This run uses the IHP SG13G2 PDK with a modified .lib file. The gates' delay, capacitance and power values were changed, so the results differ from those of the original IHP SG13G2. The other PDK files (.lef, .gds, wire RC) are unchanged.

### src/rtl/mem_arbiter_pkg.sv
// Shared constants for mem_arbiter: one-hot FSM encodings, port ids, default widths.
package mem_arbiter_pkg;

  localparam int DEF_ADDR_W = 32;
  localparam int DEF_DATA_W = 32;

  // One-hot arbiter states
  localparam int STATE_W = 4;
  localparam logic [STATE_W-1:0] ST_IDLE    = 4'b0001;
  localparam logic [STATE_W-1:0] ST_GRANT_D = 4'b0010;
  localparam logic [STATE_W-1:0] ST_GRANT_I = 4'b0100;
  localparam logic [STATE_W-1:0] ST_RESP    = 4'b1000;

  // Requester ids, as stored in the last-grant register
  localparam logic PORT_I = 1'b0;
  localparam logic PORT_D = 1'b1;

endpackage

### src/rtl/mem_arbiter_if.sv
// Bus bundle for mem_arbiter: fetch port, load/store port and memory port.
// master = arbiter view, slave = core/memory environment view.
interface mem_arbiter_if
  import mem_arbiter_pkg::*;
#(
  parameter int ADDR_WIDTH = DEF_ADDR_W,
  parameter int DATA_WIDTH = DEF_DATA_W
);

  logic                  INSTR_REQ;
  logic [ADDR_WIDTH-1:0] INSTR_ADDR;
  logic                  INSTR_VALID;
  logic [DATA_WIDTH-1:0] INSTR_RDATA;

  logic                  DATA_REQ;
  logic                  DATA_WRITE_ENABLE;
  logic [ADDR_WIDTH-1:0] DATA_ADDR;
  logic [DATA_WIDTH-1:0] DATA_WDATA;
  logic                  DATA_VALID;
  logic [DATA_WIDTH-1:0] DATA_RDATA;

  logic                  MEM_REQ;
  logic                  MEM_WE;
  logic [ADDR_WIDTH-1:0] MEM_ADDR;
  logic [DATA_WIDTH-1:0] MEM_WDATA;
  logic                  MEM_RVALID;
  logic [DATA_WIDTH-1:0] MEM_RDATA;

  modport master (
    input  INSTR_REQ, INSTR_ADDR, DATA_REQ, DATA_WRITE_ENABLE, DATA_ADDR, DATA_WDATA,
           MEM_RVALID, MEM_RDATA,
    output INSTR_VALID, INSTR_RDATA, DATA_VALID, DATA_RDATA,
           MEM_REQ, MEM_WE, MEM_ADDR, MEM_WDATA
  );

  modport slave (
    output INSTR_REQ, INSTR_ADDR, DATA_REQ, DATA_WRITE_ENABLE, DATA_ADDR, DATA_WDATA,
           MEM_RVALID, MEM_RDATA,
    input  INSTR_VALID, INSTR_RDATA, DATA_VALID, DATA_RDATA,
           MEM_REQ, MEM_WE, MEM_ADDR, MEM_WDATA
  );

endinterface

### src/rtl/mem_arb_req_latch.sv
// Per-requester capture stage: pending flag plus registered address/WE/WDATA.
// A request is taken only while the port is idle (not pending/granted and not
// returning VALID), so a level REQ held across a transaction counts once.
module mem_arb_req_latch #(
  parameter int AW = 32,
  parameter int DW = 32
) (
  input  logic          clk,
  input  logic          rst_n,
  input  logic          req,
  input  logic          busy,     // port's VALID is high this cycle
  input  logic          clr,      // memory acknowledged this port's access
  input  logic [AW-1:0] addr,
  input  logic          we,
  input  logic [DW-1:0] wdata,
  output logic          pending,
  output logic [AW-1:0] addr_q,
  output logic          we_q,
  output logic [DW-1:0] wdata_q
);

  logic          pending_q, pending_d;
  logic [AW-1:0] addr_d;
  logic          we_d;
  logic [DW-1:0] wdata_d;
  logic          capture;

  // Pending is held through the grant and drops on the acknowledge edge
  always_comb begin
    capture   = req & ~pending_q & ~busy;
    pending_d = pending_q;
    addr_d    = addr_q;
    we_d      = we_q;
    wdata_d   = wdata_q;
    if (clr) begin
      pending_d = 1'b0;
    end else if (capture) begin
      pending_d = 1'b1;
      addr_d    = addr;
      we_d      = we;
      wdata_d   = wdata;
    end
  end

  // Capture registers
  always_ff @(posedge clk or negedge rst_n) begin
    if (!rst_n) begin
      pending_q <= 1'b0;
      addr_q    <= '0;
      we_q      <= 1'b0;
      wdata_q   <= '0;
    end else begin
      pending_q <= pending_d;
      addr_q    <= addr_d;
      we_q      <= we_d;
      wdata_q   <= wdata_d;
    end
  end

  assign pending = pending_q;

endmodule

### src/rtl/mem_arbiter.sv
// Two-requester arbiter for a single-ported memory (fetch vs load/store).
// Optional macro MEMARB_RR_EN: round-robin between ports when both are
// pending; otherwise fixed priority, data before instruction.
module mem_arbiter
  import mem_arbiter_pkg::*;
#(
  parameter int ADDR_WIDTH = DEF_ADDR_W,
  parameter int DATA_WIDTH = DEF_DATA_W
) (
  input  logic          CLK,
  input  logic          RES_N,
  mem_arbiter_if.master bus
);

  logic [STATE_W-1:0]    state_q, state_d;
  logic                  last_grant_q, last_grant_d;
  logic                  instr_valid_q, instr_valid_d;
  logic                  data_valid_q, data_valid_d;
  logic [DATA_WIDTH-1:0] instr_rdata_q, instr_rdata_d;
  logic [DATA_WIDTH-1:0] data_rdata_q, data_rdata_d;

  logic                  i_pend, d_pend;
  logic [ADDR_WIDTH-1:0] i_addr, d_addr;
  logic                  d_we;
  logic [DATA_WIDTH-1:0] d_wdata;
  logic                  unused_i_we;
  logic [DATA_WIDTH-1:0] unused_i_wdata;

  logic gnt_d, gnt_i, pick_d;

  assign gnt_d = (state_q == ST_GRANT_D);
  assign gnt_i = (state_q == ST_GRANT_I);

  mem_arb_req_latch #(.AW(ADDR_WIDTH), .DW(DATA_WIDTH)) u_lat_i (
    .clk     (CLK),
    .rst_n   (RES_N),
    .req     (bus.INSTR_REQ),
    .busy    (instr_valid_q),
    .clr     (gnt_i & bus.MEM_RVALID),
    .addr    (bus.INSTR_ADDR),
    .we      (1'b0),
    .wdata   ({DATA_WIDTH{1'b0}}),
    .pending (i_pend),
    .addr_q  (i_addr),
    .we_q    (unused_i_we),
    .wdata_q (unused_i_wdata)
  );

  mem_arb_req_latch #(.AW(ADDR_WIDTH), .DW(DATA_WIDTH)) u_lat_d (
    .clk     (CLK),
    .rst_n   (RES_N),
    .req     (bus.DATA_REQ),
    .busy    (data_valid_q),
    .clr     (gnt_d & bus.MEM_RVALID),
    .addr    (bus.DATA_ADDR),
    .we      (bus.DATA_WRITE_ENABLE),
    .wdata   (bus.DATA_WDATA),
    .pending (d_pend),
    .addr_q  (d_addr),
    .we_q    (d_we),
    .wdata_q (d_wdata)
  );

`ifdef MEMARB_RR_EN
  // Contention goes to whichever port was not served last
  assign pick_d = d_pend & (~i_pend | (last_grant_q != PORT_D));
`else
  // Data always wins; last-grant is tracked but not consulted
  assign pick_d = d_pend;
  logic unused_last_grant;
  assign unused_last_grant = last_grant_q;
`endif

  // Arbiter FSM and response registers; acks outside a grant are ignored
  always_comb begin
    state_d       = state_q;
    last_grant_d  = last_grant_q;
    instr_valid_d = 1'b0;
    data_valid_d  = 1'b0;
    instr_rdata_d = instr_rdata_q;
    data_rdata_d  = data_rdata_q;
    case (state_q)
      ST_IDLE: begin
        if (pick_d)      state_d = ST_GRANT_D;
        else if (i_pend) state_d = ST_GRANT_I;
      end
      ST_GRANT_D: begin
        if (bus.MEM_RVALID) begin
          state_d      = ST_RESP;
          data_valid_d = 1'b1;
          last_grant_d = PORT_D;
          if (!d_we) data_rdata_d = bus.MEM_RDATA;
        end
      end
      ST_GRANT_I: begin
        if (bus.MEM_RVALID) begin
          state_d       = ST_RESP;
          instr_valid_d = 1'b1;
          last_grant_d  = PORT_I;
          instr_rdata_d = bus.MEM_RDATA;
        end
      end
      ST_RESP: state_d = ST_IDLE;
      default: state_d = ST_IDLE;
    endcase
  end

  // State and registered outputs; reset abandons any in-flight access
  always_ff @(posedge CLK or negedge RES_N) begin
    if (!RES_N) begin
      state_q       <= ST_IDLE;
      last_grant_q  <= PORT_I;
      instr_valid_q <= 1'b0;
      data_valid_q  <= 1'b0;
      instr_rdata_q <= '0;
      data_rdata_q  <= '0;
    end else begin
      state_q       <= state_d;
      last_grant_q  <= last_grant_d;
      instr_valid_q <= instr_valid_d;
      data_valid_q  <= data_valid_d;
      instr_rdata_q <= instr_rdata_d;
      data_rdata_q  <= data_rdata_d;
    end
  end

  assign bus.INSTR_VALID = instr_valid_q;
  assign bus.INSTR_RDATA = instr_rdata_q;
  assign bus.DATA_VALID  = data_valid_q;
  assign bus.DATA_RDATA  = data_rdata_q;

  // Memory side decoded from state so it drops the instant reset asserts
  assign bus.MEM_REQ   = gnt_d | gnt_i;
  assign bus.MEM_WE    = gnt_d & d_we;
  assign bus.MEM_ADDR  = gnt_d ? d_addr : (gnt_i ? i_addr : '0);
  assign bus.MEM_WDATA = gnt_d ? d_wdata : '0;

endmodule
### src/flat_wrapper.sv
// flat-port wrapper written by rule: the top's interface ports become plain ports
module mem_arbiter_flat import mem_arbiter_pkg::*;
#(
  parameter int ADDR_WIDTH = DEF_ADDR_W,
  parameter int DATA_WIDTH = DEF_DATA_W
)
  (CLK, RES_N, bus_INSTR_REQ, bus_INSTR_ADDR, bus_DATA_REQ, bus_DATA_WRITE_ENABLE, bus_DATA_ADDR, bus_DATA_WDATA, bus_MEM_RVALID, bus_MEM_RDATA, bus_INSTR_VALID, bus_INSTR_RDATA, bus_DATA_VALID, bus_DATA_RDATA, bus_MEM_REQ, bus_MEM_WE, bus_MEM_ADDR, bus_MEM_WDATA);
  mem_arbiter_if #(.ADDR_WIDTH(ADDR_WIDTH), .DATA_WIDTH(DATA_WIDTH)) bus_i ();
  input  logic CLK;
  input  logic RES_N;
  input wire logic [$bits(bus_i.INSTR_REQ)-1:0] bus_INSTR_REQ;
  input wire logic [$bits(bus_i.INSTR_ADDR)-1:0] bus_INSTR_ADDR;
  input wire logic [$bits(bus_i.DATA_REQ)-1:0] bus_DATA_REQ;
  input wire logic [$bits(bus_i.DATA_WRITE_ENABLE)-1:0] bus_DATA_WRITE_ENABLE;
  input wire logic [$bits(bus_i.DATA_ADDR)-1:0] bus_DATA_ADDR;
  input wire logic [$bits(bus_i.DATA_WDATA)-1:0] bus_DATA_WDATA;
  input wire logic [$bits(bus_i.MEM_RVALID)-1:0] bus_MEM_RVALID;
  input wire logic [$bits(bus_i.MEM_RDATA)-1:0] bus_MEM_RDATA;
  output wire logic [$bits(bus_i.INSTR_VALID)-1:0] bus_INSTR_VALID;
  output wire logic [$bits(bus_i.INSTR_RDATA)-1:0] bus_INSTR_RDATA;
  output wire logic [$bits(bus_i.DATA_VALID)-1:0] bus_DATA_VALID;
  output wire logic [$bits(bus_i.DATA_RDATA)-1:0] bus_DATA_RDATA;
  output wire logic [$bits(bus_i.MEM_REQ)-1:0] bus_MEM_REQ;
  output wire logic [$bits(bus_i.MEM_WE)-1:0] bus_MEM_WE;
  output wire logic [$bits(bus_i.MEM_ADDR)-1:0] bus_MEM_ADDR;
  output wire logic [$bits(bus_i.MEM_WDATA)-1:0] bus_MEM_WDATA;
  assign bus_i.INSTR_REQ = bus_INSTR_REQ;
  assign bus_i.INSTR_ADDR = bus_INSTR_ADDR;
  assign bus_i.DATA_REQ = bus_DATA_REQ;
  assign bus_i.DATA_WRITE_ENABLE = bus_DATA_WRITE_ENABLE;
  assign bus_i.DATA_ADDR = bus_DATA_ADDR;
  assign bus_i.DATA_WDATA = bus_DATA_WDATA;
  assign bus_i.MEM_RVALID = bus_MEM_RVALID;
  assign bus_i.MEM_RDATA = bus_MEM_RDATA;
  assign bus_INSTR_VALID = bus_i.INSTR_VALID;
  assign bus_INSTR_RDATA = bus_i.INSTR_RDATA;
  assign bus_DATA_VALID = bus_i.DATA_VALID;
  assign bus_DATA_RDATA = bus_i.DATA_RDATA;
  assign bus_MEM_REQ = bus_i.MEM_REQ;
  assign bus_MEM_WE = bus_i.MEM_WE;
  assign bus_MEM_ADDR = bus_i.MEM_ADDR;
  assign bus_MEM_WDATA = bus_i.MEM_WDATA;
  mem_arbiter #(.ADDR_WIDTH(ADDR_WIDTH), .DATA_WIDTH(DATA_WIDTH)) u_core (.CLK(CLK), .RES_N(RES_N), .bus(bus_i));
endmodule
### config.mk
export PLATFORM = ihp-sg13g2
export DESIGN_NAME = mem_arbiter_flat
export DESIGN_NICKNAME = d
export VERILOG_FILES = /design/src/rtl/mem_arbiter_pkg.sv /design/src/rtl/mem_arbiter_if.sv /design/src/rtl/mem_arb_req_latch.sv /design/src/rtl/mem_arbiter.sv /design/src/flat_wrapper.sv
export SDC_FILE = /design/constraint.sdc
export NUM_CORES = 1
export LEC_CHECK = 0
export BUFFER_PORTS_ARGS = -buffer_cell sg13g2_buf_2
export CAP_MARGIN = 20
export CORE_MARGIN = 20
export CORE_UTILIZATION = 23
export DETAILED_ROUTE_END_ITERATION = 10
export LIB_FILES = /design/modified/sg13g2_stdcell_typ_1p20V_25C.lib
export PLACE_DENSITY = 0.4
export SKIP_LAST_GASP = 1
export SLEW_MARGIN = 10
export SYNTH_ARGS = -nofsm -noshare
export SYNTH_HDL_FRONTEND = slang
export SYNTH_SLANG_ARGS = --single-unit
### constraint.sdc
create_clock -name CLK -period 2.15 [get_ports CLK]
set_clock_uncertainty 0.15 [all_clocks]
set_input_delay 0.1075 -clock CLK [delete_from_list [all_inputs] [get_ports CLK]]
set_output_delay 0.1075 -clock CLK [all_outputs]
set_load 0.05 [all_outputs]
### ihp-sg13g2_excerpts/config.mk
# Excerpt of ihp-sg13g2/config.mk
# The design's config.mk overrides what is set with ?=.
export DONT_USE_CELLS += \
sg13g2_lgcp_1 \
sg13g2_sighold \
sg13g2_slgcp_1 \
sg13g2_dfrbp_2
export MIN_ROUTING_LAYER    ?= Metal2
export MAX_ROUTING_LAYER    ?= Metal5
### ihp-sg13g2_excerpts/tech.lef
# Excerpt of ihp-sg13g2/lef/sg13g2_tech.lef
LAYER Metal2
  TYPE ROUTING ;
  DIRECTION VERTICAL ;
  PITCH 0.48 ;
  WIDTH 0.20 ;
END Metal2
LAYER Metal3
  TYPE ROUTING ;
  DIRECTION HORIZONTAL ;
  PITCH 0.42 ;
  WIDTH 0.20 ;
END Metal3
LAYER Metal4
  TYPE ROUTING ;
  DIRECTION VERTICAL ;
  PITCH 0.48 ;
  WIDTH 0.20 ;
END Metal4
LAYER Metal5
  TYPE ROUTING ;
  DIRECTION HORIZONTAL ;
  PITCH 0.42 ;
  WIDTH 0.20 ;
END Metal5
# Excerpt of ihp-sg13g2/lef/sg13g2_stdcell.lef
SITE CoreSite
  CLASS CORE ;
  SIZE 0.48 BY 3.78 ;
END CoreSite
### ihp-sg13g2_excerpts/setRC.tcl
# Excerpt of ihp-sg13g2/setRC.tcl
# Resistance in kohm and capacitance in pF, per um of wire. Final timing uses extracted values instead.
set_layer_rc -layer Metal2 -resistance 2.53519E-03 -capacitance 1.69121E-04
set_layer_rc -layer Metal3 -resistance 1.54329E-03 -capacitance 1.82832E-04
set_layer_rc -layer Metal4 -resistance 6.31424E-04 -capacitance 1.66454E-04
set_layer_rc -layer Metal5 -resistance 6.84051E-04 -capacitance 8.57431E-05
set_wire_rc -signal -resistance 2.07259E-03 -capacitance 1.73072E-04
set_wire_rc -clock -resistance 2.48603E-03 -capacitance 1.44812E-04
### ihp-sg13g2_excerpts/modified/cells.lib
/* modified .lib: these are not the original PDK's values */
/* An excerpt, not the whole library; the values are the modified ones that the flow read. Cells:
   for some kinds of gate, the type with the most instances after synthesis of the first run. It
   also covers part of the worst setup path after synthesis of the first run. Delay tables are given
   for some arcs of that path, cut to the rows and columns near its slews and loads. Of an arc's
   conditions, only those that set its delay on the path are kept. Further tables are examples, with
   their first few index points only. Everything else is left out. */
/* /design/modified/sg13g2_stdcell_typ_1p20V_25C.lib (modified) */
library (sg13g2_stdcell_typ_1p20V_25C) {
  delay_model : table_lookup;
  capacitive_load_unit (1,pf);
  leakage_power_unit : "1pW";
  time_unit : "1ns";
  voltage_unit : "1V";
  nom_voltage : 1.2;
  power_lut_template (POWER_7x7ds1) {
    variable_1 : input_transition_time;
    variable_2 : total_output_net_capacitance;
  }
  lu_table_template (TIMING_DELAY_7x7ds1) {
    variable_1 : input_net_transition;
    variable_2 : total_output_net_capacitance;
  }
  power_lut_template (passive_POWER_7x1ds1) {
    variable_1 : input_transition_time;
  }
  cell (sg13g2_a21o_1) {
    area : 12.7008;
    pin (X) {
      direction : "output";
      function : "((A1*A2)+B1)";
      max_capacitance : 0.3;
      timing () {
        related_pin : "A2";
        timing_sense : positive_unate;
        timing_type : combinational;
        when : "!B1";
        cell_rise (TIMING_DELAY_7x7ds1) {
          index_1 ("0.0966, 0.174");
          index_2 ("0.001, 0.0234");
          values ( \
            "0.10612, 0.17003", \
            "0.127954, 0.192849" \
          );
        }
      }
    }
    pin (A1) {
      direction : "input";
      capacitance : 0.00279911;
      rise_capacitance : 0.00279128;
      fall_capacitance : 0.00280695;
    }
    pin (A2) {
      direction : "input";
      capacitance : 0.00289156;
      rise_capacitance : 0.00293693;
      fall_capacitance : 0.00284618;
    }
    pin (B1) {
      direction : "input";
      capacitance : 0.00271058;
      rise_capacitance : 0.00277684;
      fall_capacitance : 0.00264433;
    }
  }
  cell (sg13g2_a22oi_1) {
    area : 10.8486;
    cell_leakage_power : 130.533;
    pin (Y) {
      direction : "output";
      function : "!((A1*A2)+(B1*B2))";
      max_capacitance : 0.3;
      internal_power () {
        related_pin : "B2";
        rise_power (POWER_7x7ds1) {
          index_1 ("0.0186, 0.0966");
          index_2 ("0.001, 0.0234");
          values ( \
            "0.00180286, 0.0019731", \
            "0.00161837, 0.00181556" \
          );
        }
      }
    }
    pin (A1) {
      direction : "input";
      capacitance : 0.00319672;
      rise_capacitance : 0.00317299;
      fall_capacitance : 0.00322045;
    }
    pin (A2) {
      direction : "input";
      capacitance : 0.00318856;
      rise_capacitance : 0.00324147;
      fall_capacitance : 0.00313566;
    }
    pin (B1) {
      direction : "input";
      capacitance : 0.00312901;
      rise_capacitance : 0.0032703;
      fall_capacitance : 0.00298772;
    }
    pin (B2) {
      direction : "input";
      capacitance : 0.00310585;
      rise_capacitance : 0.00317115;
      fall_capacitance : 0.00304056;
    }
  }
  cell (sg13g2_and2_1) {
    area : 9.072;
    cell_leakage_power : 61.9245;
    pin (X) {
      direction : "output";
      function : "(A*B)";
      max_capacitance : 0.3;
      timing () {
        related_pin : "A";
        timing_sense : positive_unate;
        timing_type : combinational;
        cell_rise (TIMING_DELAY_7x7ds1) {
          index_1 ("0.0186, 0.0966");
          index_2 ("0.001, 0.0234");
          values ( \
            "0.0351377, 0.0715935", \
            "0.0521982, 0.0891699" \
          );
        }
      }
    }
    pin (A) {
      direction : "input";
      capacitance : 0.00294937;
      rise_capacitance : 0.00295147;
      fall_capacitance : 0.00294726;
    }
    pin (B) {
      direction : "input";
      capacitance : 0.0029419;
      rise_capacitance : 0.00300382;
      fall_capacitance : 0.00287998;
    }
  }
  cell (sg13g2_buf_2) {
    area : 9.072;
    cell_leakage_power : 163.391;
    pin (X) {
      direction : "output";
      function : "A";
      max_capacitance : 0.6;
      timing () {
        related_pin : "A";
        timing_sense : positive_unate;
        timing_type : combinational;
        cell_rise (TIMING_DELAY_7x7ds1) {
          index_1 ("0.0186, 0.0966");
          index_2 ("0.001, 0.0468");
          values ( \
            "0.0555076, 0.12494", \
            "0.0925733, 0.163076" \
          );
        }
      }
    }
    pin (A) {
      direction : "input";
      capacitance : 0.0028288;
      rise_capacitance : 0.00287604;
      fall_capacitance : 0.00278156;
    }
  }
  cell (sg13g2_buf_8) {
    area : 23.5872;
    pin (X) {
      direction : "output";
      function : "A";
      max_capacitance : 2.4;
      timing () {
        related_pin : "A";
        timing_sense : positive_unate;
        timing_type : combinational;
        cell_rise (TIMING_DELAY_7x7ds1) {
          index_1 ("0.0186, 0.0966");
          index_2 ("0.001, 0.1872");
          values ( \
            "0.0553117, 0.127424", \
            "0.0927417, 0.166018" \
          );
        }
      }
    }
    pin (A) {
      direction : "input";
      capacitance : 0.00925104;
      rise_capacitance : 0.00940556;
      fall_capacitance : 0.00909654;
    }
  }
  cell (sg13g2_dfrbpq_1) {
    area : 48.9888;
    cell_leakage_power : 270.573;
    pin (Q) {
      direction : "output";
      function : "IQ";
      max_capacitance : 0.3;
      timing () {
        related_pin : "CLK";
        timing_sense : non_unate;
        timing_type : rising_edge;
        cell_rise (TIMING_DELAY_7x7ds1) {
          index_1 ("0.0186, 0.0966");
          index_2 ("0.001, 0.0234, 0.039");
          values ( \
            "0.131302, 0.186107, 0.222492", \
            "0.162862, 0.21815, 0.254633" \
          );
        }
      }
    }
    pin (CLK) {
      direction : "input";
      capacitance : 0.00271429;
      rise_capacitance : 0.00290996;
      fall_capacitance : 0.002486;
      internal_power () {
        rise_power (passive_POWER_7x1ds1) {
          index_1 ("0.0186, 0.0966");
          values ( \
            "0.0058548, 0.00565007" \
          );
        }
      }
    }
    pin (D) {
      direction : "input";
      capacitance : 0.00139123;
      rise_capacitance : 0.00138134;
      fall_capacitance : 0.00140113;
    }
    pin (RESET_B) {
      direction : "input";
      capacitance : 0.00498493;
      rise_capacitance : 0.00499466;
      fall_capacitance : 0.00497681;
    }
    ff (IQ,IQN) {
      clear : "RESET_B'";
      clocked_on : "CLK";
      next_state : "D";
    }
  }
  cell (sg13g2_inv_1) {
    area : 5.4432;
    cell_leakage_power : 59.853;
    pin (Y) {
      direction : "output";
      function : "!(A)";
      max_capacitance : 0.3;
      timing () {
        related_pin : "A";
        timing_sense : negative_unate;
        timing_type : combinational;
        cell_rise (TIMING_DELAY_7x7ds1) {
          index_1 ("0.0186, 0.0966, 0.174");
          index_2 ("0.001, 0.0234");
          values ( \
            "0.0131614, 0.054334", \
            "0.0254934, 0.0815226", \
            "0.031654, 0.103059" \
          );
        }
      }
    }
    pin (A) {
      direction : "input";
      capacitance : 0.00309685;
      rise_capacitance : 0.00315274;
      fall_capacitance : 0.00304097;
    }
  }
  cell (sg13g2_mux2_1) {
    area : 18.144;
    cell_leakage_power : 135.486;
    pin (X) {
      direction : "output";
      function : "(!S*A0)+(S*A1)";
      max_capacitance : 0.3;
      timing () {
        related_pin : "S";
        timing_sense : negative_unate;
        timing_type : combinational;
        when : "(A0 * !A1)";
        cell_fall (TIMING_DELAY_7x7ds1) {
          index_1 ("0.0186, 0.0966");
          index_2 ("0.001, 0.0234");
          values ( \
            "0.099797, 0.147372", \
            "0.123834, 0.171358" \
          );
        }
      }
      internal_power () {
        related_pin : "S";
        rise_power (POWER_7x7ds1) {
          index_1 ("0.0186, 0.0966, 0.174");
          index_2 ("0.001, 0.0234, 0.039");
          values ( \
            "0.00880447, 0.00917365, 0.00920032", \
            "0.00871587, 0.00906633, 0.00912298", \
            "0.0086856, 0.00896739, 0.00902714" \
          );
        }
      }
    }
    pin (A0) {
      direction : "input";
      capacitance : 0.00239127;
      rise_capacitance : 0.00242779;
      fall_capacitance : 0.00235475;
    }
    pin (A1) {
      direction : "input";
      capacitance : 0.00248076;
      rise_capacitance : 0.00251713;
      fall_capacitance : 0.0024444;
    }
    pin (S) {
      direction : "input";
      capacitance : 0.00434327;
      rise_capacitance : 0.00438307;
      fall_capacitance : 0.00430347;
    }
  }
  cell (sg13g2_nand2_1) {
    area : 7.2576;
    pin (Y) {
      direction : "output";
      function : "!(A*B)";
      max_capacitance : 0.3;
      timing () {
        related_pin : "B";
        timing_sense : negative_unate;
        timing_type : combinational;
        cell_fall (TIMING_DELAY_7x7ds1) {
          index_1 ("0.0186, 0.0966, 0.174");
          index_2 ("0.001, 0.0234");
          values ( \
            "0.0245426, 0.0897225", \
            "0.0417861, 0.115542", \
            "0.0517798, 0.137451" \
          );
        }
      }
    }
    pin (A) {
      direction : "input";
      capacitance : 0.00297251;
      rise_capacitance : 0.00301547;
      fall_capacitance : 0.00292955;
    }
    pin (B) {
      direction : "input";
      capacitance : 0.00306746;
      rise_capacitance : 0.00318891;
      fall_capacitance : 0.00294601;
    }
  }
  cell (sg13g2_nand2b_1) {
    area : 9.072;
    cell_leakage_power : 81.0293;
    pin (Y) {
      direction : "output";
      function : "!(!A_N*B)";
      max_capacitance : 0.3;
    }
    pin (A_N) {
      direction : "input";
      capacitance : 0.00230945;
      rise_capacitance : 0.00234026;
      fall_capacitance : 0.00227863;
    }
    pin (B) {
      direction : "input";
      capacitance : 0.00311613;
      rise_capacitance : 0.00323802;
      fall_capacitance : 0.00299425;
    }
  }
  cell (sg13g2_nor2_1) {
    area : 7.2576;
    cell_leakage_power : 48.9249;
    pin (Y) {
      direction : "output";
      function : "!(A+B)";
      max_capacitance : 0.3;
    }
    pin (A) {
      direction : "input";
      capacitance : 0.00377044;
      rise_capacitance : 0.0037351;
      fall_capacitance : 0.00380578;
    }
    pin (B) {
      direction : "input";
      capacitance : 0.00361963;
      rise_capacitance : 0.00371103;
      fall_capacitance : 0.00352822;
    }
  }
  cell (sg13g2_nor3_2) {
    area : 16.3296;
    pin (Y) {
      direction : "output";
      function : "!(A+B+C)";
      max_capacitance : 0.6;
      timing () {
        related_pin : "C";
        timing_sense : negative_unate;
        timing_type : combinational;
        cell_rise (TIMING_DELAY_7x7ds1) {
          index_1 ("0.0186, 0.0966, 0.174");
          index_2 ("0.001, 0.0468");
          values ( \
            "0.0356494, 0.195215", \
            "0.0535361, 0.217786", \
            "0.0645191, 0.241355" \
          );
        }
      }
    }
    pin (A) {
      direction : "input";
      capacitance : 0.00714202;
      rise_capacitance : 0.00706045;
      fall_capacitance : 0.00722358;
    }
    pin (B) {
      direction : "input";
      capacitance : 0.00713223;
      rise_capacitance : 0.00713019;
      fall_capacitance : 0.00713427;
    }
    pin (C) {
      direction : "input";
      capacitance : 0.00690909;
      rise_capacitance : 0.00712151;
      fall_capacitance : 0.00669667;
    }
  }
  cell (sg13g2_o21ai_1) {
    area : 9.072;
    cell_leakage_power : 97.5128;
    pin (Y) {
      direction : "output";
      function : "!((A1+A2)*B1)";
      max_capacitance : 0.3;
      timing () {
        related_pin : "A1";
        timing_sense : negative_unate;
        timing_type : combinational;
        cell_rise (TIMING_DELAY_7x7ds1) {
          index_1 ("0.0186, 0.0966, 0.174");
          index_2 ("0.001, 0.0234");
          values ( \
            "0.0648363, 0.216918", \
            "0.0924879, 0.248351", \
            "0.110467, 0.275252" \
          );
        }
      }
    }
    pin (A1) {
      direction : "input";
      capacitance : 0.00310183;
      rise_capacitance : 0.00318705;
      fall_capacitance : 0.00301661;
    }
    pin (A2) {
      direction : "input";
      capacitance : 0.00307335;
      rise_capacitance : 0.00324534;
      fall_capacitance : 0.00290137;
    }
    pin (B1) {
      direction : "input";
      capacitance : 0.00295286;
      rise_capacitance : 0.00303565;
      fall_capacitance : 0.00287007;
    }
  }
  cell (sg13g2_or2_1) {
    area : 9.072;
    cell_leakage_power : 71.2349;
    pin (X) {
      direction : "output";
      function : "(A+B)";
      max_capacitance : 0.3;
      timing () {
        related_pin : "A";
        timing_sense : positive_unate;
        timing_type : combinational;
        cell_rise (TIMING_DELAY_7x7ds1) {
          index_1 ("0.0186, 0.0966");
          index_2 ("0.001, 0.0234, 0.039");
          values ( \
            "0.0394567, 0.0856387, 0.116042", \
            "0.0654713, 0.11202, 0.14246" \
          );
        }
      }
    }
    pin (A) {
      direction : "input";
      capacitance : 0.00254281;
      rise_capacitance : 0.00253308;
      fall_capacitance : 0.00255254;
    }
    pin (B) {
      direction : "input";
      capacitance : 0.00236603;
      rise_capacitance : 0.00241943;
      fall_capacitance : 0.00231263;
    }
  }
  cell (sg13g2_xor2_1) {
    area : 14.5152;
    cell_leakage_power : 109.042;
    pin (X) {
      direction : "output";
      function : "(A^B)";
      max_capacitance : 0.3;
      timing () {
        related_pin : "A";
        timing_sense : non_unate;
        timing_type : combinational;
        cell_rise (TIMING_DELAY_7x7ds1) {
          index_1 ("0.0186, 0.0966, 0.174");
          index_2 ("0.001, 0.0234");
          values ( \
            "0.0552026, 0.179227", \
            "0.0820992, 0.210341", \
            "0.098559, 0.236532" \
          );
        }
      }
    }
    pin (A) {
      direction : "input";
      capacitance : 0.00620489;
      rise_capacitance : 0.00627874;
      fall_capacitance : 0.00613103;
    }
    pin (B) {
      direction : "input";
      capacitance : 0.00554646;
      rise_capacitance : 0.00563411;
      fall_capacitance : 0.00545881;
    }
  }
}
Results with the modified .lib:
== Use of the excerpt's cells after synthesis of the first run ==
{| class="wikitable"
|+ Cells by type
! library cell !! number !! area of all instances (sq um)
|-
| dfrbpq_1 || 169 || 8279.1
|-
| mux2_1 || 161 || 2921.2
|-
| and2_1 || 38 || 344.7
|-
| inv_1 || 36 || 196.0
|-
| a22oi_1 || 32 || 347.2
|-
| buf_2 || 13 || 117.9
|-
| buf_8 || 6 || 141.5
|-
| nor2_1 || 4 || 29.0
|-
| nand2b_1 || 3 || 27.2
|-
| nand2_1 || 2 || 14.5
|-
| nor3_2 || 1 || 16.3
|-
| xor2_1 || 1 || 14.5
|-
| a21o_1 || 1 || 12.7
|-
| o21ai_1 || 1 || 9.1
|-
| or2_1 || 1 || 9.1
|-
| types not in the excerpt (7) || 24 || 199.6
|-
| total || 493 || 12679.6
|}

== Cell delays on the worst setup path before layout of the first run ==
Ideal clock, no wire load.

* Kind: register -> register
* Launch clock arrival: 0.0000 ns

{| class="wikitable"
|+ Arcs
! library cell !! arc !! edges !! input transition (ns) !! fanout !! output load (pF) !! cell delay (ns)
|-
| dfrbpq_1 || CLK -> Q || rise -> rise || 0.0000 || 5 || 0.0207 || 0.1718
|-
| nand2_1 || B -> Y || rise -> fall || 0.0778 || 2 || 0.0102 || 0.0672
|-
| nor3_2 || C -> Y || fall -> rise || 0.0542 || 6 || 0.0162 || 0.0974
|-
| a21o_1 || A2 -> X || rise -> rise || 0.1076 || 1 || 0.0029 || 0.1146
|-
| buf_2 || A -> X || rise -> rise || 0.0263 || 2 || 0.0123 || 0.0763
|-
| buf_8 || A -> X || rise -> rise || 0.0368 || 10 || 0.0689 || 0.0904
|-
| buf_8 || A -> X || rise -> rise || 0.0474 || 10 || 0.0438 || 0.0858
|-
| mux2_1 || S -> X || rise -> fall || 0.0359 || 1 || 0.0014 || 0.1060
|}

* Data arrival time: 0.8095 ns
* Required time: 1.9004 ns
* Slack: 1.0910 ns

Results with the modified .lib:
==> impl_results.md, run 1 <==
- Clock latency at the later pin of the worst-skew pair: 0.38 ns
- Slew Limit Fails: 0
- Avg WL per Cell: 34.29 um
- Largest net degree at the start of global routing: 17
- Syn Inst Count: between 400 and 500
- Vias/cell: 5.501
- Flops & latches, synth: between 150 and 200
- MaxCap Viol Count: 0
- # setup viols final: 0
- Final net count: approximately 1100
- Starting Density: between 20% and 30%
- Vias in the first global route: 6381
- Area grow syn2layout: 50.24%
- GP Congestion: between 0.6 and 0.7
- Yosys top cell by area: dfrbpq_1
- Post-route ant nets: 0
- Synth warnings: 1
- Die height: between 200 and 300 um
- Actual slew at the worst max-slew pin: approximately 0.32 ns
- Core ar.: between 50000 and 60000 um^2
- P_leak: 1930 nW
- Failing checks: max-fanout violations
- GRT overflow: 0
- Syn_nets: approximately 630
- Max-fanout violation count: 1
- Drt total wl: ~34 mm
- Status: finished with violations
- Hold Vio Cnt, Final: 0
- Setup TNS Final: 0 ns
- Critical path's top delay family: buffers and inverters
- Tmin final: around 2 ns
- Final core utilization: 35.27%
- Max Freq: roughly 500 MHz
- Vias post-DR: ~5400
- Most frequent CP cell: buf_1
- Placed cell count: between 700 and 800
- Cell with the most instances after synthesis: dfrbpq_1
- CTS Buffer Depth: 3
- Worst-path clk slew: roughly 0.030 ns
- CTS buffer count: 49
- CP required: ~1.9 ns
- DRC violations left: 0
- First-pass GRT wire length: between 40 and 50 mm
- RSZ-0062 raised after global routing: no
- Worst slew margin: roughly 87%
- Critical Path Max Stage Delay: between 0.2 and 0.25 ns
- Final non-filler cell total: 989
- WP data arrival: ~1.7 ns
- Clk sinks: around 170
- Min-Delay Path Class: reg -> reg
- Main synth FF type: dfrbpq_1
- Crit-path slowest cell: buf_1
- GR Util Metal2: approximately 13%
- Most frequent cells after synthesis: 169 x dfrbpq_1, 161 x mux2_1, 38 x and2_1, 36 x inv_1, 32 x a22oi_1
- Die W: around 270 um
- Antenna cells: 0
- CTS tree: done
- Site Rows: between 60 and 70
- Share of cells above drive strength 1: roughly a third
- Worst R2R Setup Slack: ~0.71 ns
- CTS H-tree depth: 5
- Kind of critical path: reg -> out
- DR pass1 iterations: 4
- DPL Wire Length: around 26 mm
- Initial DRC Count: 178
- Crit start category: flip-flop
- CP max FO: 8
- Distinct cells, synth: 22
- Syn_area_per_cell: roughly 26 um^2
- Ranking of synthesized cells by area: dfrbpq_1 65%, mux2_1 23%, a22oi_1 2.7%, and2_1 2.7%, inv_1 1.5%
- Sequential share of the synthesized area: between 60% and 70%
- IO Port Bufs: around 270
- Metal4 usage: 0%
- Worst setup EP type: primary output
- Die ar.: ~76000 um^2
- VDD IR max: ~4.3 mV
- Top cell type's share of synthesized area: 65.29%
- Initial antenna violation count: 0
- Tap cells: 0
- Crit path buf inv count: 5
- Mapped Area: approximately 13000 um^2
- Fin crit share: about nine tenths
- Top Ports: between 200 and 300
- Metal3 GRT Util: 10.60%
- Cell Pwr Density: 529.7 nW/um^2
- Power, Total: slightly above 10 mW
- Gr usage total: under 10%
- Top Usage Layer GRT: Metal2
- Crit path cell chain: nand2_1 -> nor3_2 -> buf_1 -> buf_1 -> buf_1 -> a22oi_1 -> inv_1 -> buf_2
- CTS root buf: buf_8
==> cell type report <==
type                            count  area, um^2
Fill cell                        3364       34960
Multi-Input combinational cell    256        3852
Sequential cell                   169        8279
Clock buffer                       58        1586
Inverter                           36       196.0
Timing Repair Buffer              470        5138
==> metal layers <==
layer	wire length, um	vias to the layer above
Metal1	-	2828
Metal2	16600	2578
Metal3	17000	34
Metal4	305	0
Metal5	0	-
==> logic make-up (layout without fill, tap and decap cells) <==
logic type	Yosys count	count (layout)	synth area share (%)
xor+xnor	1	1	0.1145
simple gates	56	56	4.021
flops	169	169	65.29
compound gates	38	38	3.196
buf+inv	68	564	4.336
mux	161	161	23.04
==> cells in the final DEF, fill, tap and decap left out, types with 2 or more instances in the layout <==
cell             n
buf_8           33
buf_2          282
dlygate4sd3_1  135
nand2b_1         3
mux2_1         161
nor2_1           4
dfrbpq_1       169
buf_16          16
buf_1           61
inv_1           36
nor3_1           3
and2_1          38
nand2_1          2
a21oi_1          4
a22oi_1         32
==> what timing repair did <==
action,4_1_cts,5_1_grt
setup endpoints to repair,0,8
resized for setup,0,1
setup buffers,0,0
hold buffers,135,0
hold endpoints to repair,177,0
==> worst register-to-register path: stages, from the launching register on <==
cell      delay (ns)
dfrbpq_1        0.20
nand2_1         0.09
nor3_2          0.13
a21o_1          0.24
buf_2           0.22
buf_2           0.19
mux2_1          0.14
==> sequential cells by signal, summed over array words and instances (netlist names) <==
| signal | count |
|---|---|
| u_core.bus.DATA_RDATA | 32 |
| u_core.bus.INSTR_RDATA | 32 |
| u_core.bus.DATA_VALID | 1 |
| u_core.u_lat_d.wdata_q | 32 |
| u_core.u_lat_i.pending | 1 |
| u_core.u_lat_d.we_q | 1 |
| u_core.u_lat_i.addr_q | 32 |
| u_core.state_q | 4 |
| u_core.u_lat_d.pending | 1 |
| u_core.bus.INSTR_VALID | 1 |
| u_core.u_lat_d.addr_q | 32 |
==> power by group <==
group	switching [mW]	total [mW]	internal (mW)
Clock	1.10	3.09	1.99
Combinational	2.05	3.39	1.34
Sequential	0.441	3.62	3.18
==> stage by stage <==
stage	setup WS (ns)	hold WS, ns	instance area [um^2]
after floorplan	1.091	0.01289	12680
after global placement	0.6279	0.09275	15260
after detailed placement	0.5522	0.09247	15260
after CTS	0.1352	0.06538	19050
after global routing	0.01248	0.06964	19050
final	0.1857	0.09697	19050
==> path summary, 6_finish.rpt <==
kind / startpoint / endpoint / depth (start not counted)
setup / recovery: u_core.state_q[1]$_DFFE_PN0P_ / bus_MEM_ADDR[25] / 8
hold / removal: u_core.bus.INSTR_RDATA[7]$_DFFE_PN0P_ / u_core.bus.INSTR_RDATA[7]$_DFFE_PN0P_ / 1
setup reg to reg: u_core.state_q[1]$_DFFE_PN0P_ / u_core.u_lat_d.addr_q[30]$_DFFE_PN0P_ / 6
hold reg to reg: u_core.bus.INSTR_RDATA[7]$_DFFE_PN0P_ / u_core.bus.INSTR_RDATA[7]$_DFFE_PN0P_ / 1
max in group asynchronous: RES_N / u_core.bus.DATA_RDATA[17]$_DFFE_PN0P_ / 5
min in group asynchronous: RES_N / u_core.u_lat_d.addr_q[15]$_DFFE_PN0P_ / 2
(Power assumes the default switching activity.)
==> inputs of run 2 (changes only) <==
--- a/config.mk
+++ b/config.mk
@@ -5,13 +5,14 @@
 export SDC_FILE = /design/constraint.sdc
 export NUM_CORES = 1
 export LEC_CHECK = 0
+export ABC_AREA = 1
 export BUFFER_PORTS_ARGS = -buffer_cell sg13g2_buf_2
 export CAP_MARGIN = 20
 export CORE_MARGIN = 20
 export CORE_UTILIZATION = 23
 export DETAILED_ROUTE_END_ITERATION = 10
 export LIB_FILES = /design/modified/sg13g2_stdcell_typ_1p20V_25C.lib
-export PLACE_DENSITY = 0.4
+export PLACE_DENSITY = 0.39
 export SKIP_LAST_GASP = 1
 export SLEW_MARGIN = 10
 export SYNTH_ARGS = -nofsm -noshare
Results with the modified .lib:
==> impl_results.md, run 2 <==
- Avg WL per Cell: 29.05 um (-15%)
- PostCTS Resize Cnt: 0 (unchanged)
- Clk sinks: 169 (unchanged)
- Vias/cell: 5.041 (-8.4%)
- Die height: 284.2 um (+3.4%)
- Sequential share of the synthesized area: 60.35% (-4.9 points)
- CTS buffer count: 49 (unchanged)
- Crit path cell chain: and2_1 -> nand2_1 -> inv_1 -> buf_1 -> buf_1 -> nand2_1 -> o21ai_1 -> buf_2
- CTS H-tree depth: 5 (unchanged)
- Area grow syn2layout: 46.00%
- Cell Pwr Density: 486.2 nW/um^2 (-8.2%)
- Metal4 usage: 0% (unchanged)
- First-pass GRT wire length: 55.92 mm (+12%)
- Cell with the most instances after synthesis: nand2_1
- Most frequent cells in the layout: 367 x nand2_1, 280 x buf_2, 169 x dfrbpq_1
- Tmin final: 1.806 ns (-0.1585 ns)
- Wire length on Metal3: 19.35 mm (+14%)
- Site Rows: 63 (+3.3%)
- Top cell type's share of synthesized area: 60.35% (-4.9 points)
- Sequential cell area: 8279 um^2 (unchanged)
- CP max FO: 8 (unchanged)
- Final hold slack: 0.07711 ns (-0.01986 ns)
- Kind of critical path: reg -> out
- Worst setup EP type: primary output
- WP data arrival: 1.55 ns (-0.16 ns)
- Max Freq: 553.8 MHz (+8.8%)
- Crit-path slowest cell: buf_1
- Die ar.: 80780 um^2 (+7.0%)
- Pre-CTS setup slack: 0.6880 ns (+0.1358 ns)
- Actual slew at the worst max-slew pin: 0.2362 ns (-0.08827 ns)
- IO Port Bufs: 265 (unchanged)
- Gr usage total: 6.163% (+0.32 points)
- Top Ports: 266 (unchanged)
- P_leak: 2074 nW (+7.5%)
- Crit start category: flip-flop
- Fin crit share: 83.99% (-7.4 points)
- Critical Path Max Stage Delay: 0.23 ns (about the same)
- Initial antenna violation count: 0 (unchanged)
- Placed cell count: 1113 (+40%)
- Synth warnings: 1 (unchanged)
- RSZ-0062 raised after global routing: no
- Syn_area_per_cell: 17.13 um^2 (-33%)
- Syn Inst Count: 801 (+62%)
- CP required: 1.89 ns (about the same)
- Final non-filler cell total: 1317 (+33%)
- Min-Delay Path Class: reg -> reg
- Core ar.: 58070 um^2 (+7.5%)
- Slew Limit Fails: 0 (unchanged)
- Clock latency at the later pin of the worst-skew pair: 0.38 ns (about the same)
- Vias post-DR: 6639 (+22%)
- Fillers: 3773 (+12%)
- Final net count: 1444 (+29%)
- Metal4 wire length: 41 um (-87%)
- Most common cell after layout, fill and taps aside: nand2_1
- Tap cells: 0 (unchanged)
- Starting Density: 23.63% (+0.15 points)
- MaxCap Viol Count: 0 (unchanged)
- Setup TNS Final: 0 ns (unchanged)
- Worst slew margin: 90.58% (+3.5 points)
- Worst-path clk slew: 0.03 ns (about the same)
- Vias in the first global route: 7590 (+19%)
- DR pass1 iterations: 4 (unchanged)
- Antenna cells: 0 (unchanged)
- Mapped Area: 13720 um^2 (+8.2%)
- Setup bufs post-CTS: 0 (unchanged)
- DRC violations left: 0 (unchanged)
- Distinct cells, synth: 21 (-4.5%)
- Setup ws final: 0.3442 ns (+0.1585 ns)
- Ranking of synthesized cells by area: dfrbpq_1 60%, nand2_1 19%, mux2_1 4.2%, o21ai_1 4.2%, buf_8 3.3%
- CTS root buf: buf_8
- Max-fanout violation count: 1 (unchanged)
- Share of cells above drive strength 1: 25.44% (-8.2 points)
- CTS Buffer Depth: 3 (unchanged)
- DPL Wire Length: 29.60 mm (+12%)
- Top Usage Layer GRT: Metal2
- Die W: 284.2 um (+3.4%)
- GRT overflow: 0 (unchanged)
- Metal2 WL: 18.87 mm (+14%)
- Most frequent cells after synthesis: 367 x nand2_1, 169 x dfrbpq_1, 71 x inv_1, 64 x o21ai_1, 34 x nor2b_1
- Initial DRC Count: 146 (-18%)
- Metal3 GRT Util: 11.28% (+0.68 points)
- Hold Vio Cnt, Final: 0 (unchanged)
- VDD IR max: 5.349 mV (+23%)
- # setup viols final: 0 (unchanged)
- Flops & latches, synth: 169 (unchanged)
- Failing checks: max-fanout violations
- Drt total wl: 38.26 mm (+13%)
- Main synth FF type: dfrbpq_1
- Status: finished with violations
- Syn_nets: 935 (+49%)
- Multi-input logic area: 4315 um^2 (+12%)
- Largest net degree at the start of global routing: 17 (unchanged)
- Critical path's top delay family: buffers and inverters
- CTS tree: done
- Crit path buf inv count: 4 (-1)
- Post-route ant nets: 0 (unchanged)
- GR Util Metal2: 13.55% (+0.59 points)
- GP Congestion: 0.5786 (-5.9%)
- Yosys top cell by area: dfrbpq_1
run 2: changes by cell type in the layout (fill, tap and decap cells not counted), moves of 32 or more:
cell / previous run / this run
o21ai_1: 1 / 64
nor2b_1: 1 / 34
inv_1: 36 / 71
and2_1: 38 / 4
nand2_1: 2 / 367
mux2_1: 161 / 32
a22oi_1: 32 / 0
run 2: tightest hold or removal path, cell delays in order (launching register included):
cell,delay [ns]
dfrbpq_1,0.15
nand2_1,0.03
nand2_1,0.03
run 2: power breakdown:
group | internal, mW | switching, mW | total [mW]
clock network | 1.99 | 1.11 | 3.11
logic | 0.924 | 2.08 | 3.01
registers | 3.18 | 0.442 | 3.62
total | 6.10 | 3.64 | 9.74
run 2: cell type report:
type                            count  share of cell area [%]
Inverter                           73                   2.020
Sequential cell                   169                   41.34
Clock buffer                       58                   7.917
Timing Repair Buffer              500                   27.19
Multi-Input combinational cell    517                   21.54
run 2: cells by family (layout without fill, tap and decap cells):
group                  after synthesis  count (layout)  synth area share (%)
DFF                                169             169                 60.35
and+or+nand+nor                    419             419                 22.85
AOI/OAI and AO/OA                   66              66                 4.365
buffers and inverters              115             631                 8.200
muxes                               32              32                 4.232
run 2: path summary, 6_finish.rpt:
kind                                                        start                                      to  slack [ns]  cells after the start
min reg2reg                u_core.u_lat_d.wdata_q[16]$_DFFE_PN0P_  u_core.u_lat_d.wdata_q[16]$_DFFE_PN0P_        0.08                      2
max                                 u_core.state_q[1]$_DFFE_PN0P_                        bus_MEM_ADDR[28]        0.34                      8
max in group asynchronous                                   RES_N  u_core.u_lat_d.wdata_q[10]$_DFFE_PN0P_        0.96                      5
max reg2reg                         u_core.state_q[1]$_DFFE_PN0P_    u_core.bus.DATA_RDATA[2]$_DFFE_PN0P_        0.45                      9
min in group asynchronous                                   RES_N         u_core.u_lat_d.we_q$_DFFE_PN0P_        0.17                      2
min                        u_core.u_lat_d.wdata_q[16]$_DFFE_PN0P_  u_core.u_lat_d.wdata_q[16]$_DFFE_PN0P_        0.08                      2
run 2: routing by layer:
metal   vias to the layer above  part of all wire, %
Metal5                        -                    0
Metal4                        0                 0.11
Metal3                       14                   51
Metal2                     3015                   49
Metal1                     3610                    -
run 2: through the flow:
stage / power (mW) / cell area (um^2) / util [%]
2_1_floorplan: 5.510 / 13720 / -
3_3_place_gp: 6.522 / 16060 / 27.66
3_5_place_dp: 6.513 / 16060 / 27.66
4_1_cts: 9.884 / 20030 / 34.49
5_1_grt: 10.37 / 20030 / 34.49
6_report: 9.738 / 20030 / 34.49
run 2: repair_timing:
| item | CTS | global route |
|---|---|---|
| endpoints found under the setup margin | 0 | 0 |
| endpoints found under the hold margin | 181 | 0 |
| hold buffers | 146 | 0 |
==> inputs of run 3 (changes only) <==
--- a/config.mk
+++ b/config.mk
@@ -5,14 +5,14 @@
 export SDC_FILE = /design/constraint.sdc
 export NUM_CORES = 1
 export LEC_CHECK = 0
-export ABC_AREA = 1
+export ABC_AREA = 0
 export BUFFER_PORTS_ARGS = -buffer_cell sg13g2_buf_2
 export CAP_MARGIN = 20
 export CORE_MARGIN = 20
 export CORE_UTILIZATION = 23
 export DETAILED_ROUTE_END_ITERATION = 10
 export LIB_FILES = /design/modified/sg13g2_stdcell_typ_1p20V_25C.lib
-export PLACE_DENSITY = 0.39
+export PLACE_DENSITY = 0.41
 export SKIP_LAST_GASP = 1
 export SLEW_MARGIN = 10
 export SYNTH_ARGS = -nofsm -noshare
==> constraint.sdc (replaced) <==
create_clock -name CLK -period 1.6 [get_ports CLK]
set_clock_uncertainty 0.15 [all_clocks]
set_input_delay 0.08 -clock CLK [delete_from_list [all_inputs] [get_ports CLK]]
set_output_delay 0.08 -clock CLK [all_outputs]
set_load 0.05 [all_outputs]
Results with the modified .lib:
==> impl_results.md, run 3 (synthesis results as in run 1) <==
- Status: finished with violations
- Failing checks: max-fanout violations
- P_leak: 1917 nW (-7.6%)
- Min-Delay Path Class: in -> reg
- Crit path cell chain: nand2_1 -> nor3_2 -> buf_8 -> buf_4 -> a22oi_1 -> inv_1 -> buf_2
- Fin crit share: ~95%
- Metal4 wire length: 156 um (+280%)
- R2r worst-path depth: 5 (-4)
- Avg WL per Cell: 33.83 um (+16%)
- Clock network fraction of design power: 30.1% (-1.8 points)
- Flop pwr share: 35.4% (-1.8 points)
- Post-route ant nets: 0 (unchanged)
- Vias/cell: 5.377 (+6.7%)
- Switching Fraction: 34.99% (-2.4 points)
- Vias post-DR: 5393 (-19%)
- Setup TNS Final: 0 ns (unchanged)
- Int Pwr: 8.931 mW (+47%)
- Crit start category: flip-flop
- Kind of critical path: reg -> out
- CP max FO: 8 (unchanged)
- Critical path depth: 7 (-1)
- Die height: 274.8 um (-3.3%)
- Hold Vio Cnt, Final: 0 (unchanged)
- Top Ports: 266 (unchanged)
- DRC violations left: 0 (unchanged)
- Critical path startpoint: u_core.state_q[1]$_DFFE_PN0P_
- GRT overflow: 0 (unchanged)
- CTS buffer count: 49 (unchanged)
- Crit path buf inv count: 4 (unchanged)
- Initial antenna violation count: 0 (unchanged)
- CP required: 1.37 ns (-0.52 ns)
- Placed Area: 15400 um^2 (-4.1%)
- Critical path's top delay family: buffers and inverters
- DPL Wire Length: 25.98 mm (-12%)
- WP data arrival: 1.29 ns (-0.26 ns)
- Starting Density: 23.48% (-0.15 points)
- Actual slew at the worst max-slew pin: 0.3226 ns (+0.08639 ns)
- Gr usage total: 5.832% (-0.33 points)
- Reg2Reg Capture Point: u_core.u_lat_d.wdata_q[1]$_DFFE_PN0P_
- Die ar.: 75520 um^2 (-6.5%)
- Max-fanout violation count: 1 (unchanged)
- Core ar.: 54010 um^2 (-7.0%)
- Cell Pwr Density: 705.2 nW/um^2 (+45%)
- CTS tree: done
- Wire length on Metal3: 16.51 mm (-15%)
- Worst R2R Start: u_core.state_q[1]$_DFFE_PN0P_
- Worst slew margin: 87.13% (-3.4 points)
- Worst R2R Setup Slack: 0.17 ns (-0.28 ns)
- Clock latency at the later pin of the worst-skew pair: 0.37 ns (about the same)
- Worst-path clk slew: 0.03 ns (about the same)
- Area grow syn2layout: 53.66%
- Crit-path slowest cell: nor3_2
- Logic gate share of total power: 34.5% (+3.6 points)
- VDD IR max: 7.267 mV (+36%)
- Worst setup EP type: primary output
- Vias in the first global route: 6337 (-17%)
- Antenna cells: 0 (unchanged)
- Share of cells above drive strength 1: 35.89% (+10 points)
- Final net count: 1130 (-22%)
- # setup viols final: 0 (unchanged)
- Tmin final: around 1.5 ns
- Metal2 WL: 17.27 mm (-8.5%)
- Initial DRC Count: 180 (+23%)
- Largest net degree at the start of global routing: 17 (unchanged)
- Final core utilization: 36.08% (+1.6 points)
- DR pass1 iterations: 4 (unchanged)
- Die W: 274.8 um (-3.3%)
- Critical Path Max Stage Delay: 0.19 ns (-0.04 ns)
- IO Port Bufs: 265 (unchanged)
- Drt total wl: 33.93 mm (-11%)
- Finished Cell Area: 19480 um^2 (-2.7%)
- Max Freq: approximately 660 MHz
- Slew Limit Fails: 0 (unchanged)
- Most common cell after layout, fill and taps aside: buf_2
- Placed cell count: 801 (-28%)
- NetSw: 4.808 mW (+32%)
- CTS H-tree depth: 5 (unchanged)
- Most frequent cells in the layout: 275 x buf_2, 167 x dfrbpq_1, 161 x mux2_1
- GP Congestion: 0.5957 (+3.0%)
- MaxCap Viol Count: 0 (unchanged)
- CTS Buffer Depth: 3 (unchanged)
- First-pass GRT wire length: 49.56 mm (-11%)
- Tap cells: 0 (unchanged)
- CTS root buf: buf_8
- Crit path to: bus_MEM_ADDR[12]
- Site Rows: 61 (-3.2%)
- Clk sinks: 169 (unchanged)
- Final non-filler cell total: 1003 (-24%)
- RSZ-0062 raised after global routing: yes
-- run 3: cell count changes in the layout (fill, tap and decap cells not counted), sizes merged, moves of 2 or more --
cell	before	now
mux2	32	161
nor2	8	4
and2	4	38
nor2b	34	1
dlygate4sd3	146	140
o21ai	64	1
nor3	0	4
buf	412	402
nand2	368	2
a22oi	0	32
inv	73	36
a21oi	2	4
-- run 3: tightest hold or removal path: cells and delay by family --
kind	cells	cell delay (ns)
multiplexers	1	0.06
buffers and inverters	2	0.41
-- run 3: worst min path at each step --
stage                       start                                      to  slack, ns  cells past startpoint
2_1_floorplan      bus_MEM_RVALID           u_core.state_q[3]$_DFFE_PN0P_      -0.01                      1
3_3_place_gp    bus_INSTR_ADDR[5]    u_core.u_lat_i.addr_q[5]$_DFFE_PN0P_       0.09                      2
3_5_place_dp   bus_INSTR_ADDR[10]   u_core.u_lat_i.addr_q[10]$_DFFE_PN0P_       0.09                      2
4_1_cts         bus_DATA_ADDR[19]   u_core.u_lat_d.addr_q[19]$_DFFE_PN0P_       0.03                      3
5_1_grt        bus_DATA_WDATA[10]  u_core.u_lat_d.wdata_q[10]$_DFFE_PN0P_       0.03                      3
6_report        bus_INSTR_ADDR[7]    u_core.u_lat_i.addr_q[7]$_DFFE_PN0P_       0.07                      3
-- run 3: layout make-up --
| type | instances | area [um^2] |
|---|---|---|
| flip-flops and latches | 169 | 8283 |
| fillers | 3334 | 34530 |
| multi-input cells | 256 | 3852 |
| repair buffers | 484 | 5568 |
| inverters | 36 | 196.0 |
| clock buffers | 58 | 1586 |
-- run 3: metrics by stage --
stage                     worst slack (ns)  total power [mW]  hold WS (ns)
after detailed placement            0.2964             9.308       0.08794
after floorplan                     0.5409             7.837      -0.01461
after global placement              0.2945             9.337       0.08768
after CTS                         0.006358             13.84       0.03303
final                              0.07895             13.74       0.07363
after global routing             -0.008983             14.50       0.03391
-- run 3: what timing repair did --
| action | in CTS | in global routing |
|---|---|---|
| resized for setup | 8 | 34 |
| setup buffers | 0 | 4 |
| pin swaps | 0 | 1 |
| hold endpoints to repair | 181 | 0 |
| cloned | 0 | 0 |
| hold buffers | 140 | 0 |
| setup endpoints to repair | 54 | 57 |
-- run 3: power by group through the flow --
stage | Sequential, mW | Clock (mW) | Combinational [mW]
global placement | 4.93 | 0 | 4.40
global route | 5.02 | 4.44 | 5.04
detailed placement | 4.90 | 0 | 4.41
finish | 4.86 | 4.14 | 4.74
CTS | 4.89 | 4.27 | 4.68
floorplan | 5.69 | 0 | 2.15
-- run 3: layer usage --
layer | GRT usage, % | part of all wire (%) | vias up
Metal1 | - | - | 2858
Metal5 | 0 | 0 | -
Metal4 | 0 | 0.46 | 0
Metal2 | 13.35 | 51 | 2510
Metal3 | 10.25 | 49 | 25
